`src/rtl/piso_pkg.sv`:
```
// Shared types and helpers for the parallel-in serial-out transmitter.
// Holds the FSM state encoding and the bit-counter width function.
package piso_pkg;

  typedef enum logic {
    PISO_IDLE  = 1'b0,
    PISO_SHIFT = 1'b1
  } piso_state_e;

  function automatic int PISO_CNT_W(input int width);
    return $clog2(width);
  endfunction

endpackage

```
`src/rtl/piso_shift_tx_if.sv`:
```
// Word-in / bit-out signal bundle for piso_shift_tx.
// Handshake: a word moves on any falling clock edge that samples in_valid & in_ready both high;
// the producer holds in_valid/in_data stable until then, and in_ready never depends on in_valid.
interface piso_shift_tx_if
  import piso_pkg::*;
#(
  parameter int WIDTH = 8
);

  logic [WIDTH-1:0] in_data;
  logic             in_valid;
  logic             in_ready;
  logic             shift_en;
  logic             sout;
  logic             sout_valid;
  logic             sout_last;
  logic             busy;
  piso_state_e      dbg_state;

  modport master (
    output in_data,
    output in_valid,
    output shift_en,
    input  in_ready,
    input  sout,
    input  sout_valid,
    input  sout_last,
    input  busy,
    input  dbg_state
  );

  modport slave (
    input  in_data,
    input  in_valid,
    input  shift_en,
    output in_ready,
    output sout,
    output sout_valid,
    output sout_last,
    output busy,
    output dbg_state
  );

endinterface

```
`src/rtl/piso_bit_counter.sv`:
```
// Bit-position counter for one word: clears on load, counts enabled shifts,
// flags the last position and saturates there instead of wrapping.
module piso_bit_counter
  import piso_pkg::*;
#(
  parameter int WIDTH = 8,
  parameter int CNT_W = PISO_CNT_W(WIDTH)
) (
  input  logic             clk,
  input  logic             reset,
  input  logic             clr,
  input  logic             inc,
  output logic [CNT_W-1:0] cnt,
  output logic             term
);

  logic [CNT_W-1:0] cnt_q;
  logic [CNT_W-1:0] cnt_d;

  assign term = (cnt_q == CNT_W'(WIDTH - 1));
  assign cnt  = cnt_q;

  always_comb begin
    cnt_d = cnt_q;
    if (clr) begin
      cnt_d = '0;
    end else if (inc && !term) begin
      cnt_d = cnt_q + CNT_W'(1);
    end
  end

  always_ff @(negedge clk) begin
    if (reset) begin
      cnt_q <= '0;
    end else begin
      cnt_q <= cnt_d;
    end
  end

endmodule

```
`src/rtl/piso_shift_tx.sv`:
```
// Parallel-in serial-out transmitter: accepts a word on valid/ready and shifts it out
// one bit per enabled falling edge, streaming back-to-back words without an idle bit.
module piso_shift_tx
  import piso_pkg::*;
#(
  parameter int WIDTH     = 8,
  parameter bit MSB_FIRST = 1'b1
) (
  input  logic             clk,
  input  logic             reset,
  piso_shift_tx_if.slave   bus
);

  localparam int CNT_W = PISO_CNT_W(WIDTH);

  piso_state_e      state_q;
  piso_state_e      state_d;
  logic [WIDTH-1:0] shreg_q;
  logic [WIDTH-1:0] shreg_d;
  logic             sout_q;
  logic             sout_d;
  logic             sout_valid_q;
  logic             sout_valid_d;
  logic             sout_last_q;
  logic             sout_last_d;

  logic             cnt_clr;
  logic             cnt_inc;
  logic [CNT_W-1:0] bit_cnt;
  logic             cnt_term;

  logic             in_ready;
  logic             accept;
  logic [WIDTH-1:0] shreg_shifted;

  // The register always keeps the bit on the wire at its output end,
  // so the next bit is simply the output end of the shifted register.
  function automatic logic out_end(input logic [WIDTH-1:0] w);
    return MSB_FIRST ? w[WIDTH-1] : w[0];
  endfunction

  assign shreg_shifted = MSB_FIRST ? (shreg_q << 1) : (shreg_q >> 1);

  assign in_ready = !reset &&
                    ((state_q == PISO_IDLE) ||
                     ((state_q == PISO_SHIFT) && cnt_term && bus.shift_en));
  assign accept   = bus.in_valid && in_ready;

  piso_bit_counter #(
    .WIDTH (WIDTH),
    .CNT_W (CNT_W)
  ) u_bit_counter (
    .clk   (clk),
    .reset (reset),
    .clr   (cnt_clr),
    .inc   (cnt_inc),
    .cnt   (bit_cnt),
    .term  (cnt_term)
  );

  always_comb begin
    state_d      = state_q;
    shreg_d      = shreg_q;
    sout_d       = sout_q;
    sout_valid_d = sout_valid_q;
    sout_last_d  = sout_last_q;
    cnt_clr      = 1'b0;
    cnt_inc      = 1'b0;

    unique case (state_q)
      PISO_IDLE: begin
        if (accept) begin
          state_d      = PISO_SHIFT;
          shreg_d      = bus.in_data;
          sout_d       = out_end(bus.in_data);
          sout_valid_d = 1'b1;
          sout_last_d  = 1'b0;
          cnt_clr      = 1'b1;
        end else begin
          sout_d       = 1'b0;
          sout_valid_d = 1'b0;
          sout_last_d  = 1'b0;
        end
      end

      PISO_SHIFT: begin
        if (bus.shift_en) begin
          if (!cnt_term) begin
            shreg_d     = shreg_shifted;
            sout_d      = out_end(shreg_shifted);
            sout_last_d = (bit_cnt == CNT_W'(WIDTH - 2));
            cnt_inc     = 1'b1;
          end else if (accept) begin
            // Next word lands in the slot the last bit just vacated: no gap.
            shreg_d      = bus.in_data;
            sout_d       = out_end(bus.in_data);
            sout_valid_d = 1'b1;
            sout_last_d  = 1'b0;
            cnt_clr      = 1'b1;
          end else begin
            state_d      = PISO_IDLE;
            sout_d       = 1'b0;
            sout_valid_d = 1'b0;
            sout_last_d  = 1'b0;
          end
        end
      end

      default: begin
        state_d = PISO_IDLE;
      end
    endcase
  end

  always_ff @(negedge clk) begin
    if (reset) begin
      state_q      <= PISO_IDLE;
      shreg_q      <= '0;
      sout_q       <= 1'b0;
      sout_valid_q <= 1'b0;
      sout_last_q  <= 1'b0;
    end else begin
      state_q      <= state_d;
      shreg_q      <= shreg_d;
      sout_q       <= sout_d;
      sout_valid_q <= sout_valid_d;
      sout_last_q  <= sout_last_d;
    end
  end

  assign bus.in_ready   = in_ready;
  assign bus.sout       = sout_q;
  assign bus.sout_valid = sout_valid_q;
  assign bus.sout_last  = sout_last_q;
  assign bus.busy       = (state_q == PISO_SHIFT);
  assign bus.dbg_state  = state_q;

endmodule

```
`src/flat_wrapper.sv`:
```
// flat-port wrapper written by rule: the top's interface ports become plain ports
module piso_shift_tx_flat import piso_pkg::*;
#(
  parameter int WIDTH     = 8,
  parameter bit MSB_FIRST = 1'b1
)
  (clk, reset, bus_in_data, bus_in_valid, bus_shift_en, bus_in_ready, bus_sout, bus_sout_valid, bus_sout_last, bus_busy, bus_dbg_state);
  piso_shift_tx_if #(.WIDTH(WIDTH)) bus_i ();
  input  logic clk;
  input  logic reset;
  input wire logic [$bits(bus_i.in_data)-1:0] bus_in_data;
  input wire logic [$bits(bus_i.in_valid)-1:0] bus_in_valid;
  input wire logic [$bits(bus_i.shift_en)-1:0] bus_shift_en;
  output wire logic [$bits(bus_i.in_ready)-1:0] bus_in_ready;
  output wire logic [$bits(bus_i.sout)-1:0] bus_sout;
  output wire logic [$bits(bus_i.sout_valid)-1:0] bus_sout_valid;
  output wire logic [$bits(bus_i.sout_last)-1:0] bus_sout_last;
  output wire logic [$bits(bus_i.busy)-1:0] bus_busy;
  output wire logic [$bits(bus_i.dbg_state)-1:0] bus_dbg_state;
  assign bus_i.in_data = bus_in_data;
  assign bus_i.in_valid = bus_in_valid;
  assign bus_i.shift_en = bus_shift_en;
  assign bus_in_ready = bus_i.in_ready;
  assign bus_sout = bus_i.sout;
  assign bus_sout_valid = bus_i.sout_valid;
  assign bus_sout_last = bus_i.sout_last;
  assign bus_busy = bus_i.busy;
  assign bus_dbg_state = bus_i.dbg_state;
  piso_shift_tx #(.WIDTH(WIDTH), .MSB_FIRST(MSB_FIRST)) u_core (.clk(clk), .reset(reset), .bus(bus_i));
endmodule
```
`config.mk`:
```
export PLATFORM = ihp-sg13g2
export DESIGN_NAME = piso_shift_tx_flat
export DESIGN_NICKNAME = d
export VERILOG_FILES = /design/src/rtl/piso_pkg.sv /design/src/rtl/piso_shift_tx_if.sv /design/src/rtl/piso_bit_counter.sv /design/src/rtl/piso_shift_tx.sv /design/src/flat_wrapper.sv
export SDC_FILE = /design/constraint.sdc
export NUM_CORES = 1
export LEC_CHECK = 0
export ABC_AREA = 1
export BUFFER_PORTS_ARGS = -buffer_cell sg13g2_buf_4
export CAP_MARGIN = 20
export CORE_UTILIZATION = 30
export CTS_CLUSTER_SIZE = 6
export DETAILED_ROUTE_END_ITERATION = 8
export GPL_TIMING_DRIVEN = 0
export MAX_ROUTING_LAYER = Metal4
export PLACE_DENSITY = 0.5
export SYNTH_ARGS = -nofsm -noshare
export SYNTH_HDL_FRONTEND = slang
export SYNTH_SLANG_ARGS = --single-unit
```
`constraint.sdc`:
```
create_clock -name clk -period 1.2 [get_ports clk]
set_input_delay 0.12 -clock clk [delete_from_list [all_inputs] [get_ports clk]]
set_output_delay 0.12 -clock clk [all_outputs]
set_load 0.05 [all_outputs]
```
# Word-level counts from Yosys, hierarchy flattened

Index checks and enable logic that the tools add are counted.

Add/subtract/negate cells: 1
Equal/unequal tests: 4
Multiplexer cells: 24
Bitwise gates (word level): 1
Reduce and logical (&&, ||, !) cells: 10

Operator list:

| operator              | count |
|---|---|
| $mux W8               | 3 |
| $pmux W8 S2           | 1 |
| $mux W1               | 15 |
| $pmux W1 S2           | 5 |
| $eq A3 B3 Y1 const B  | 2 |
| $logic_and A1 B1 Y1   | 5 |
| $ne A2 B2 Y1 const B  | 2 |
| $add A3 B1 Y3 const B | 1 |
| $logic_not A1 Y1      | 2 |
| $reduce_and A2 Y1     | 1 |
| $reduce_or A2 Y1      | 1 |
| $logic_or A1 B1 Y1    | 1 |
| $not A1 Y1            | 1 |

Register bits after elaboration: 15
Bits of input ports: 12
Output and inout port bits: 6

# Depth between registers and ports, before layout

Gate-level depths: netlist of run 1.

Depth in word-level cells: 11
Gate-level depth with buffers: 8

# Hierarchy

Synthesis of run 1 repeated with hierarchy kept, for this count alone.

Cell total of the unflattened synthesis: 108
Area, all modules: 1,460.6 um^2

By module, submodules not included:

| module           | times used | cells each | area each (um^2) | seq. area each (um^2) |
|---|---|---|---|---|
| piso_shift_tx    | 1          | 88         | 1,157.5          | 538.9 |
| piso_bit_counter | 1          | 20         | 303.0            | 147.0 |

==> results.py, run 1 <==
metrics = {
    "final_layout": {
        "layout_common_cells": "21 x inv_1, 16 x buf_1, 14 x tiehi",
        "drive_above_1_share_pct": 40.0,
        "final_common_cell": "inv_1",
        "nets": 184,
        "final_area_sq_mm": 0.00241,
        "fin_util_pct": 56.1,
        "area_growth_pct": 77.3,
        "diodes": 0,
    },
    "route": {
        "vias_per_cell": 4.68,
        "drtIter0Drc": 41,
        "vias": 796,
        "first_pass_iters": 4,
        "wl_per_cell_microns": 17.6,
        "drc_errors": 0,
        "antenna_left": 0,
        "totalWireLength_microns": 2990,
    },
    "synth": {
        "yosysUniqueCellTypes": 17,
        "synth_area_leaders": "dfrbpq_1 51%, nand2_1 9.1%, nor2_1 8.6%, a21oi_1 7.4%, nor2b_1 4.7%",
        "postSynthCellCount": 98,
        "yosys.area.top_type": "dfrbpq_1",
        "synth_comb_area_leader": "simple AND/OR/NAND/NOR gates",
        "syn_avg_cell_area_sq_um": 13.8,
        "synth_ff_type": "dfrbpq_1",
        "synth.area.mux_share_pct": 0,
        "synth_top_area_share_pct": 50.5,
        "syn_area_sq_mm": 0.00136,
        "ys_seq_area_share_pct": 50.5,
        "yosys.area_share.simple_pct": 33.0,
        "ys_ff_latch": 14,
        "synthXorXnorAreaFrac_pct": 0,
        "ys_warn_count": 1,
        "synth-compound-area-share_pct": 9.76,
    },
    "timing": {
        "slew_headroom_pct": 94.3,
        "setup_viol": 19,
        "skew_ps": 6.18,
        "finalMaxSlewViolations": 0,
        "rsz0062_at_grt": "true",
        "fin_ws_ps": -429,
        "drv_fanout": 0,
        "tightest_slew_ps": 143,
        "hold_violations": 0,
    },
    "place": {
        "routabilityCongestion": 0.591,
        "hpwl_microns": 1990,
        "placedInstanceArea_sq_mm": 0.00174,
        "io_buffers": 17,
    },
    "worst_setup_path": {
        "reg2reg_from": "u_core.u_bit_counter.cnt[2]",
        "crit_type": "reg2out",
        "cp_data_required_time_ps": 1080,
        "cp-end-kind": "output pin",
        "cp_max_fo": 2,
        "r2r_setup_slack_ps": -40,
        "worstPathArrival_ps": 1510,
        "crit_start": "u_core.u_bit_counter.cnt[2]",
        "reg2reg_depth": 10,
        "r2r-end": "u_core.shreg_q[1]",
        "crit_path_start_kind": "flip-flop",
    },
    "floorplanning": {
        "die_h_microns": 102,
        "rows": 17,
        "dieArea_sq_mm": 0.0105,
        "start_util_pct": 31.7,
        "pin_count": 18,
        "die_w_microns": 102,
        "coreArea_sq_mm": 0.00429,
        "taps": 0,
    },
    "global_route": {
        "grt_pass1_vias": 833,
        "grt_overflow": 0,
        "antenna_found_initial": 0,
        "grt_first_pass_wirelength_microns": 4690,
        "grt_max_degree": 9,
        "grt_usage_pct": 5.64,
    },
    "min_path": {
        "worstHoldEndpoint": "u_core.shreg_q[5]",
        "hp-start": "u_core.shreg_q[5]",
        "holdPathStages": 2,
        "hp-class": "reg2reg",
    },
    "power": {
        "powerDensity_mw_per_mm2": 491,
        "p_leak_nw": 137,
        "ir_drop_mv": 3.25,
    },
    "run_status": {
        "violations": "setup timing",
        "status": "finished, violations left",
    },
    "clock_tree": {
        "clock_latency_ps": 220,
        "cts_hold_buf": 0,
        "cts_tree": "built",
        "cts-root-buf": "buf_2",
        "cts_buffers": 3,
        "cts.clk_slew.worst_paths_ps": 30,
        "clock-sinks": 14,
        "cts_max_level": 1,
        "clock_path_buffers": 2,
    },
    "job": {
        "max_cap_viol_count": 0,
    },
}
-- sequential cells by signal, summed over array words and instances, names as in the netlist --
register                  cells
u_core.bus.sout_last          1
u_core.bus.sout               1
u_core.bus.busy               1
u_core.u_bit_counter.cnt      3
u_core.shreg_q                7
u_core.bus.sout_valid         1
-- cell usage after synthesis (all sizes together) (2+ instances only) --
master  number
nand2       20
nor2        16
dfrbpq      14
a21oi       12
inv         11
nor2b        7
nand3        6
buf          3
nand4        2
nor3         2
o21ai        2
-- critical path: stages, from the launching register on --
cell,delay (ps)
dfrbpq_2,190
nand3_1,120
nand2_2,80
buf_8,80
nand2_2,60
nor2_2,80
buf_8,100
-- through the flow --
stage                     hold WS, ps  power, mW  std cells  TNS, ps  setup WS, ps
after floorplan                   271      0.831        111    -3890          -368
after global placement            285      0.882        128    -8080          -698
after detailed placement          294      0.886        131   -10400          -848
after CTS                         309       1.13        165    -3720          -475
after global routing              325       1.25        170    -3870          -504
final                             294       1.18        170    -3290          -429
-- routing by layer --
layer / up-vias / track usage (%) / wire (microns)
Metal1: 455 / - / -
Metal3: 13 / 6.85 / 1360
Metal4: 0 / 0 / 48
Metal2: 328 / 9.61 / 1580
Metal5: - / - / 0
-- how the worst max path moves through the flow --
stage                   endpoint  slack (ps)  cells past startpoint
2_1_floorplan  u_core.shreg_q[1]        -370                      8
3_3_place_gp   u_core.shreg_q[1]        -700                      8
3_5_place_dp   u_core.shreg_q[1]        -850                      8
4_1_cts             bus_in_ready        -480                      7
5_1_grt             bus_in_ready        -500                      6
6_report            bus_in_ready        -430                      6
-- final cells by class --
class | instances | area (sq um)
inverter | 10 | 63.5
tie | 14 | 102
clock inverter | 14 | 76.2
clock buffer | 3 | 27.2
multi-input combinational | 69 | 671
sequential | 14 | 699
fill | 256 | 1880
buffer | 1 | 23.6
timing repair buffer | 45 | 744
-- repair_timing --
item | in CTS | in global routing
resized for setup | 29 | 36
setup buffers | 19 | 7
setup endpoints to repair | 20 | 19
pin swaps | 3 | 13
endpoints found under the hold margin | 0 | 0
-- cells by family (layout without fill, tap and decap cells) --
family | count (synthesis) | count (layout)
AND/OR/NAND/NOR | 55 | 55
other | 1 | 14
buffers and inverters | 14 | 73
flip-flops | 14 | 14
AO/OA/AOI/OAI | 14 | 14
-- where the power goes --
group / switching [mW] / internal [mW]
combinational: 0.111 / 0.144
sequential: 0.0119 / 0.671
clock: 0.156 / 0.0862
total: 0.279 / 0.902
(Power assumes the default switching activity.)
==> inputs of run 2 (changes only) <==
--- a/config.mk
+++ b/config.mk
@@ -14,6 +14,8 @@
 export GPL_TIMING_DRIVEN = 0
 export MAX_ROUTING_LAYER = Metal4
 export PLACE_DENSITY = 0.5
+export SLEW_MARGIN = 30
 export SYNTH_ARGS = -nofsm -noshare
 export SYNTH_HDL_FRONTEND = slang
+export SYNTH_HIERARCHICAL = 1
 export SYNTH_SLANG_ARGS = --single-unit
==> results.py, run 2 <==
metrics = {
    "run_status": {
        "status": "finished, violations left",
        "violations": "setup timing",
    },
    "final_layout": {
        "layout_common_cells": "26 x inv_1, 20 x nand2_2, 14 x tiehi",
        "fin_util_pct": 48.9,
        "max_flop_register": "u_core/shreg_q",
        "diodes": 0,
        "drive_above_1_share_pct": 42.2,
        "fin_cells": 173,
        "final_common_cell": "inv_1",
        "nets": 187,
        "fillers": 301,
        "largest_reg_flops": 7,
        "area_growth_pct": 57.5,
    },
    "clock_tree": {
        "cts_buffers": 3,
        "cts_hold_buf": 0,
        "cts_max_level": 1,
        "clock-sinks": 14,
        "cts-root-buf": "buf_2",
        "clock_latency_ps": 220,
        "cts_tree": "built",
        "clock_path_buffers": 2,
        "cts.clk_slew.worst_paths_ps": 30,
    },
    "worst_setup_path": {
        "endpoint": "bus_in_ready",
        "r2r_setup_slack_ps": 80,
        "crit_start": "u_core/u_bit_counter/cnt[0]",
        "cp-end-kind": "output pin",
        "cp_max_fo": 2,
        "r2r-end": "u_core/u_bit_counter/cnt[1]",
        "reg2reg_depth": 10,
        "worstPathArrival_ps": 1400,
        "cp_data_required_time_ps": 1080,
        "crit_path_start_kind": "flip-flop",
        "reg2reg_from": "u_core/u_bit_counter/cnt[0]",
        "crit_type": "reg2out",
    },
    "place": {
        "io_buffers": 17,
        "placed_cells": 139,
        "routabilityCongestion": 0.606,
        "hpwl_microns": 2020,
    },
    "timing": {
        "rsz0062_at_grt": "true",
        "slew_headroom_pct": 93.7,
        "drv_fanout": 0,
        "hold_violations": 0,
        "skew_ps": 4.41,
        "finalMaxSlewViolations": 0,
        "setup_viol": 17,
        "tightest_slew_ps": 158,
        "fin_ws_ps": -319,
    },
    "global_route": {
        "grt_pass1_vias": 799,
        "grt_max_degree": 9,
        "grt_usage_pct": 5.23,
        "grt_overflow": 0,
        "antenna_found_initial": 0,
        "grt_first_pass_wirelength_microns": 4500,
    },
    "job": {
        "max_cap_viol_count": 0,
    },
    "power": {
        "powerDensity_mw_per_mm2": 480,
        "p_int_mw": 0.851,
        "pwr-share-clk_pct": 21.7,
        "power.share.combinational_pct": 17.1,
        "p_leak_nw": 164,
        "switching_share_pct": 22.9,
        "ir_drop_mv": 3.55,
        "p_seq_share_pct": 61.2,
        "p_switching_mw": 0.253,
    },
    "synth": {
        "yosys.area.top_type": "dfrbpq_1",
        "ys_seq_area_share_pct": 47.0,
        "synth_area_leaders": "dfrbpq_1 47%, nand2_1 13%, inv_1 5.6%, nand3_1 5.0%, nand2_2 4.5%",
        "yosys.area_share.simple_pct": 37.5,
        "synth_comb_area_leader": "simple AND/OR/NAND/NOR gates",
        "synth_top_area_share_pct": 47.0,
        "syn_area_sq_mm": 0.00146,
        "yosysUniqueCellTypes": 20,
        "synth-compound-area-share_pct": 6.71,
        "synthXorXnorAreaFrac_pct": 0,
        "synth.area.mux_share_pct": 0,
        "ys_warn_count": 5,
        "synth_commonest_cells": "27 x nand2_1, 15 x inv_1, 14 x dfrbpq_1",
        "postSynthCellCount": 108,
        "synth_ff_type": "dfrbpq_1",
        "yosysMostFrequentCell": "nand2_1",
        "syn_avg_cell_area_sq_um": 13.5,
        "ys_ff_latch": 14,
    },
    "floorplanning": {
        "coreArea_sq_mm": 0.00470,
        "taps": 0,
        "die_h_microns": 105,
        "rows": 18,
        "pin_count": 18,
        "dieArea_sq_mm": 0.0110,
        "start_util_pct": 31.1,
        "die_w_microns": 105,
    },
    "route": {
        "vias_per_cell": 4.49,
        "drt-metal2-wl_microns": 1410,
        "first_pass_iters": 4,
        "drc_errors": 0,
        "wl_metal4_microns": 50,
        "top_layer_used": "Metal4",
        "metal3WireLength_microns": 1290,
        "drtIter0Drc": 42,
        "antenna_left": 0,
        "vias": 777,
        "wl_per_cell_microns": 15.9,
        "totalWireLength_microns": 2760,
    },
    "min_path": {
        "hp-class": "reg2reg",
        "holdPathStages": 2,
    },
}
[run 2: how the worst min path moves through the flow]
stage,startpoint,to,slack [ps]
3_3_place_gp,u_core/bus.sout_valid,u_core/bus.sout_valid,280
2_1_floorplan,u_core/shreg_q[0],u_core/shreg_q[0],280
6_report,u_core/shreg_q[0],u_core/shreg_q[0],320
4_1_cts,u_core/bus.sout_valid,u_core/bus.sout_valid,310
3_5_place_dp,u_core/bus.sout_valid,u_core/bus.sout_valid,280
5_1_grt,u_core/shreg_q[0],u_core/shreg_q[0],340
[run 2: what timing repair did]
item                                    in CTS  in global routing
resized for setup                           22                 28
pin swaps                                    5                 11
endpoints found under the setup margin      16                 18
setup buffers                               15                  6
[run 2: final cells by class]
| cell class | count | area (sq um) | share of cell area [%] |
|---|---|---|---|
| Sequential cell | 14 | 699 | 30.4 |
| Clock inverter | 14 | 76.2 | 3.31 |
| Clock buffer | 3 | 27.2 | 1.18 |
| Multi-Input combinational cell | 73 | 720 | 31.3 |
| Timing Repair Buffer | 39 | 568 | 24.7 |
| Tie cell | 14 | 102 | 4.42 |
| Inverter | 16 | 109 | 4.73 |
[run 2: power by group through the flow]
stage / combinational [mW] / clock [mW] / sequential (mW)
after floorplan: 0.0742 / 0.0561 / 0.687
after global placement: 0.132 / 0.0561 / 0.679
after detailed placement: 0.134 / 0.0561 / 0.680
after CTS: 0.162 / 0.247 / 0.675
after global routing: 0.207 / 0.287 / 0.677
final: 0.189 / 0.240 / 0.676
[run 2: metal layers]
layer	track usage [%]	up-vias
Metal1	-	463
Metal2	9.24	306
Metal3	6.15	8
Metal4	0	0
Metal5	-	-
[run 2: cells by family (layout without fill, tap and decap cells)]
group,count (synthesis),in the layout
compound gates,10,10
buf+inv,19,72
flops,14,14
other cells,2,14
simple gates,63,63
[run 2: critical path: stages, from the launching register on]
cell      delay [ps]
dfrbpq_2         190
and3_2           150
a21oi_2           70
nor2b_2           80
buf_8            100
[run 2: per-stage QoR]
step | TNS [ps] | total power, mW | setup WS [ps] | cell area [sq um] | hold slack [ps]
after detailed placement | -3900 | 0.870 | -361 | 1820 | 283
after floorplan | -2230 | 0.817 | -272 | 1550 | 277
after global routing | -1890 | 1.17 | -393 | 2300 | 344
after global placement | -3670 | 0.868 | -333 | 1800 | 283
final | -1360 | 1.10 | -319 | 2300 | 318
after CTS | -1260 | 1.08 | -332 | 2120 | 305
==> inputs of run 3 (changes only) <==
--- a/config.mk
+++ b/config.mk
@@ -11,9 +11,11 @@
 export CORE_UTILIZATION = 30
 export CTS_CLUSTER_SIZE = 6
 export DETAILED_ROUTE_END_ITERATION = 8
+export GPL_ROUTABILITY_DRIVEN = 0
 export GPL_TIMING_DRIVEN = 0
 export MAX_ROUTING_LAYER = Metal4
 export PLACE_DENSITY = 0.5
+export SKIP_CTS_REPAIR_TIMING = 1
 export SLEW_MARGIN = 30
 export SYNTH_ARGS = -nofsm -noshare
 export SYNTH_HDL_FRONTEND = slang
==> results.py, run 3 (synthesis gave the netlist of run 2 again) <==
metrics = {
    "run_status": {
        "status": "finished, violations left",
        "violations": "setup timing",
    },
    "worst_setup_path": {
        "r2r-end": "u_core/shreg_q[2]",
        "cp_data_required_time_ps": 1080,
        "reg2reg_from": "u_core/u_bit_counter/cnt[0]",
        "crit_start": "u_core/u_bit_counter/cnt[0]",
        "cp_max_fo": 3,
        "worstPathArrival_ps": 1420,
        "crit_type": "reg2out",
        "r2r_setup_slack_ps": 130,
        "reg2reg_depth": 9,
        "crit_path_start_kind": "flip-flop",
        "cp-end-kind": "output pin",
    },
    "power": {
        "p_int_mw": 0.855,
        "power.share.combinational_pct": 17.2,
        "ir_drop_mv": 2.59,
        "p_switching_mw": 0.252,
        "switching_share_pct": 22.7,
        "pwr-share-clk_pct": 21.7,
        "p_seq_share_pct": 61.1,
        "powerDensity_mw_per_mm2": 479,
        "p_leak_nw": 163,
        "power.total_mw": 1.11,
    },
    "route": {
        "drtIter0Drc": 25,
        "antenna_left": 0,
        "drc_errors": 0,
        "totalWireLength_microns": 2870,
        "wl_per_cell_microns": 16.0,
        "vias_per_cell": 4.42,
        "vias": 791,
        "first_pass_iters": 4,
    },
    "clock_tree": {
        "clock_latency_ps": 220,
        "cts_max_level": 1,
        "cts_tree": "built",
        "cts.clk_slew.worst_paths_ps": 30,
        "clock_path_buffers": 2,
        "clock-sinks": 14,
        "cts-root-buf": "buf_2",
        "cts_buffers": 3,
    },
    "final_layout": {
        "drive_above_1_share_pct": 31.3,
        "final_area_sq_mm": 0.00231,
        "nets": 193,
        "diodes": 0,
        "final_common_cell": "nand2_1",
        "largest_reg_flops": 7,
        "layout_common_cells": "27 x nand2_1, 26 x inv_1, 24 x buf_1",
        "area_growth_pct": 58.1,
        "max_flop_register": "u_core/shreg_q",
    },
    "floorplanning": {
        "die_w_microns": 105,
        "start_util_pct": 31.1,
        "die_h_microns": 105,
        "rows": 18,
        "pin_count": 18,
        "coreArea_sq_mm": 0.00470,
        "dieArea_sq_mm": 0.0110,
        "taps": 0,
    },
    "place": {
        "dpl_worst_slack_ps": -361,
        "io_buffers": 17,
        "placedInstanceArea_sq_mm": 0.00182,
        "hpwl_microns": 2020,
    },
    "timing": {
        "rsz0062_at_grt": "true",
        "skew_ps": 5.92,
        "fin_ws_ps": -344,
        "tightest_slew_ps": 135,
        "setup_viol": 15,
        "drv_fanout": 0,
        "finalMaxSlewViolations": 0,
        "hold_violations": 0,
        "setup_tns_ps": -1000,
        "slew_headroom_pct": 94.6,
    },
    "min_path": {
        "holdPathStages": 2,
        "worstHoldEndpoint": "u_core/shreg_q[0]",
        "hp-start": "u_core/shreg_q[0]",
        "hp-class": "reg2reg",
    },
    "global_route": {
        "antenna_found_initial": 0,
        "grt_usage_pct": 5.06,
        "grt_pass1_vias": 745,
        "grt_max_degree": 9,
        "grt_first_pass_wirelength_microns": 4310,
        "grt_overflow": 0,
    },
    "job": {
        "max_cap_viol_count": 0,
    },
}
run 3: cell count changes in the layout (fill, tap and decap cells not counted), moves of 3 or more:
cell and delta:
nand2_2 -14, buf_1 +11, nand2_1 +14, nor2b_1 -3, buf_2 -5, nor2b_2 +3
run 3: critical path: stages, from the launching register on:
cell and delay (ps):
dfrbpq_2 190, and3_2 160, a21oi_2 80, nor2b_2 80, buf_8 100
run 3: how the worst max path moves through the flow:
| stage | to | depth (start not counted) |
|---|---|---|
| 5_1_grt | bus_in_ready | 4 |
| 6_report | bus_in_ready | 4 |
| 4_1_cts | bus_in_ready | 4 |
| 3_3_place_gp | u_core/shreg_q[1] | 7 |
| 3_5_place_dp | u_core/shreg_q[5] | 8 |
| 2_1_floorplan | u_core/shreg_q[1] | 6 |
run 3: power groups by stage:
| stage | sequential [mW] | combinational [mW] | clock (mW) |
|---|---|---|---|
| after floorplan | 0.687 | 0.0742 | 0.0561 |
| after detailed placement | 0.680 | 0.134 | 0.0561 |
| final | 0.676 | 0.190 | 0.240 |
| after global routing | 0.677 | 0.209 | 0.287 |
| after global placement | 0.679 | 0.132 | 0.0561 |
| after CTS | 0.674 | 0.135 | 0.247 |
run 3: layer usage:
| layer | GRT usage (%) | wire (microns) |
|---|---|---|
| Metal3 | 6.05 | 1280 |
| Metal5 | - | 0 |
| Metal2 | 8.79 | 1560 |
| Metal4 | 0 | 21 |
run 3: final cells by class:
cell class,count,area [sq um]
fillers,302,2390
flip-flops and latches,14,699
multi-input cells,73,673
repair buffers,45,624
inverters,16,109
tie cells,14,102
clock inverters,14,76.2
clock buffers,3,27.2
run 3: stage by stage:
stage	util [%]	hold slack (ps)	cells
global route	49.1	343	179
finish	49.1	304	179
detailed placement	38.6	283	139
CTS	40.6	293	154
floorplan	-	277	120
global placement	38.3	283	137
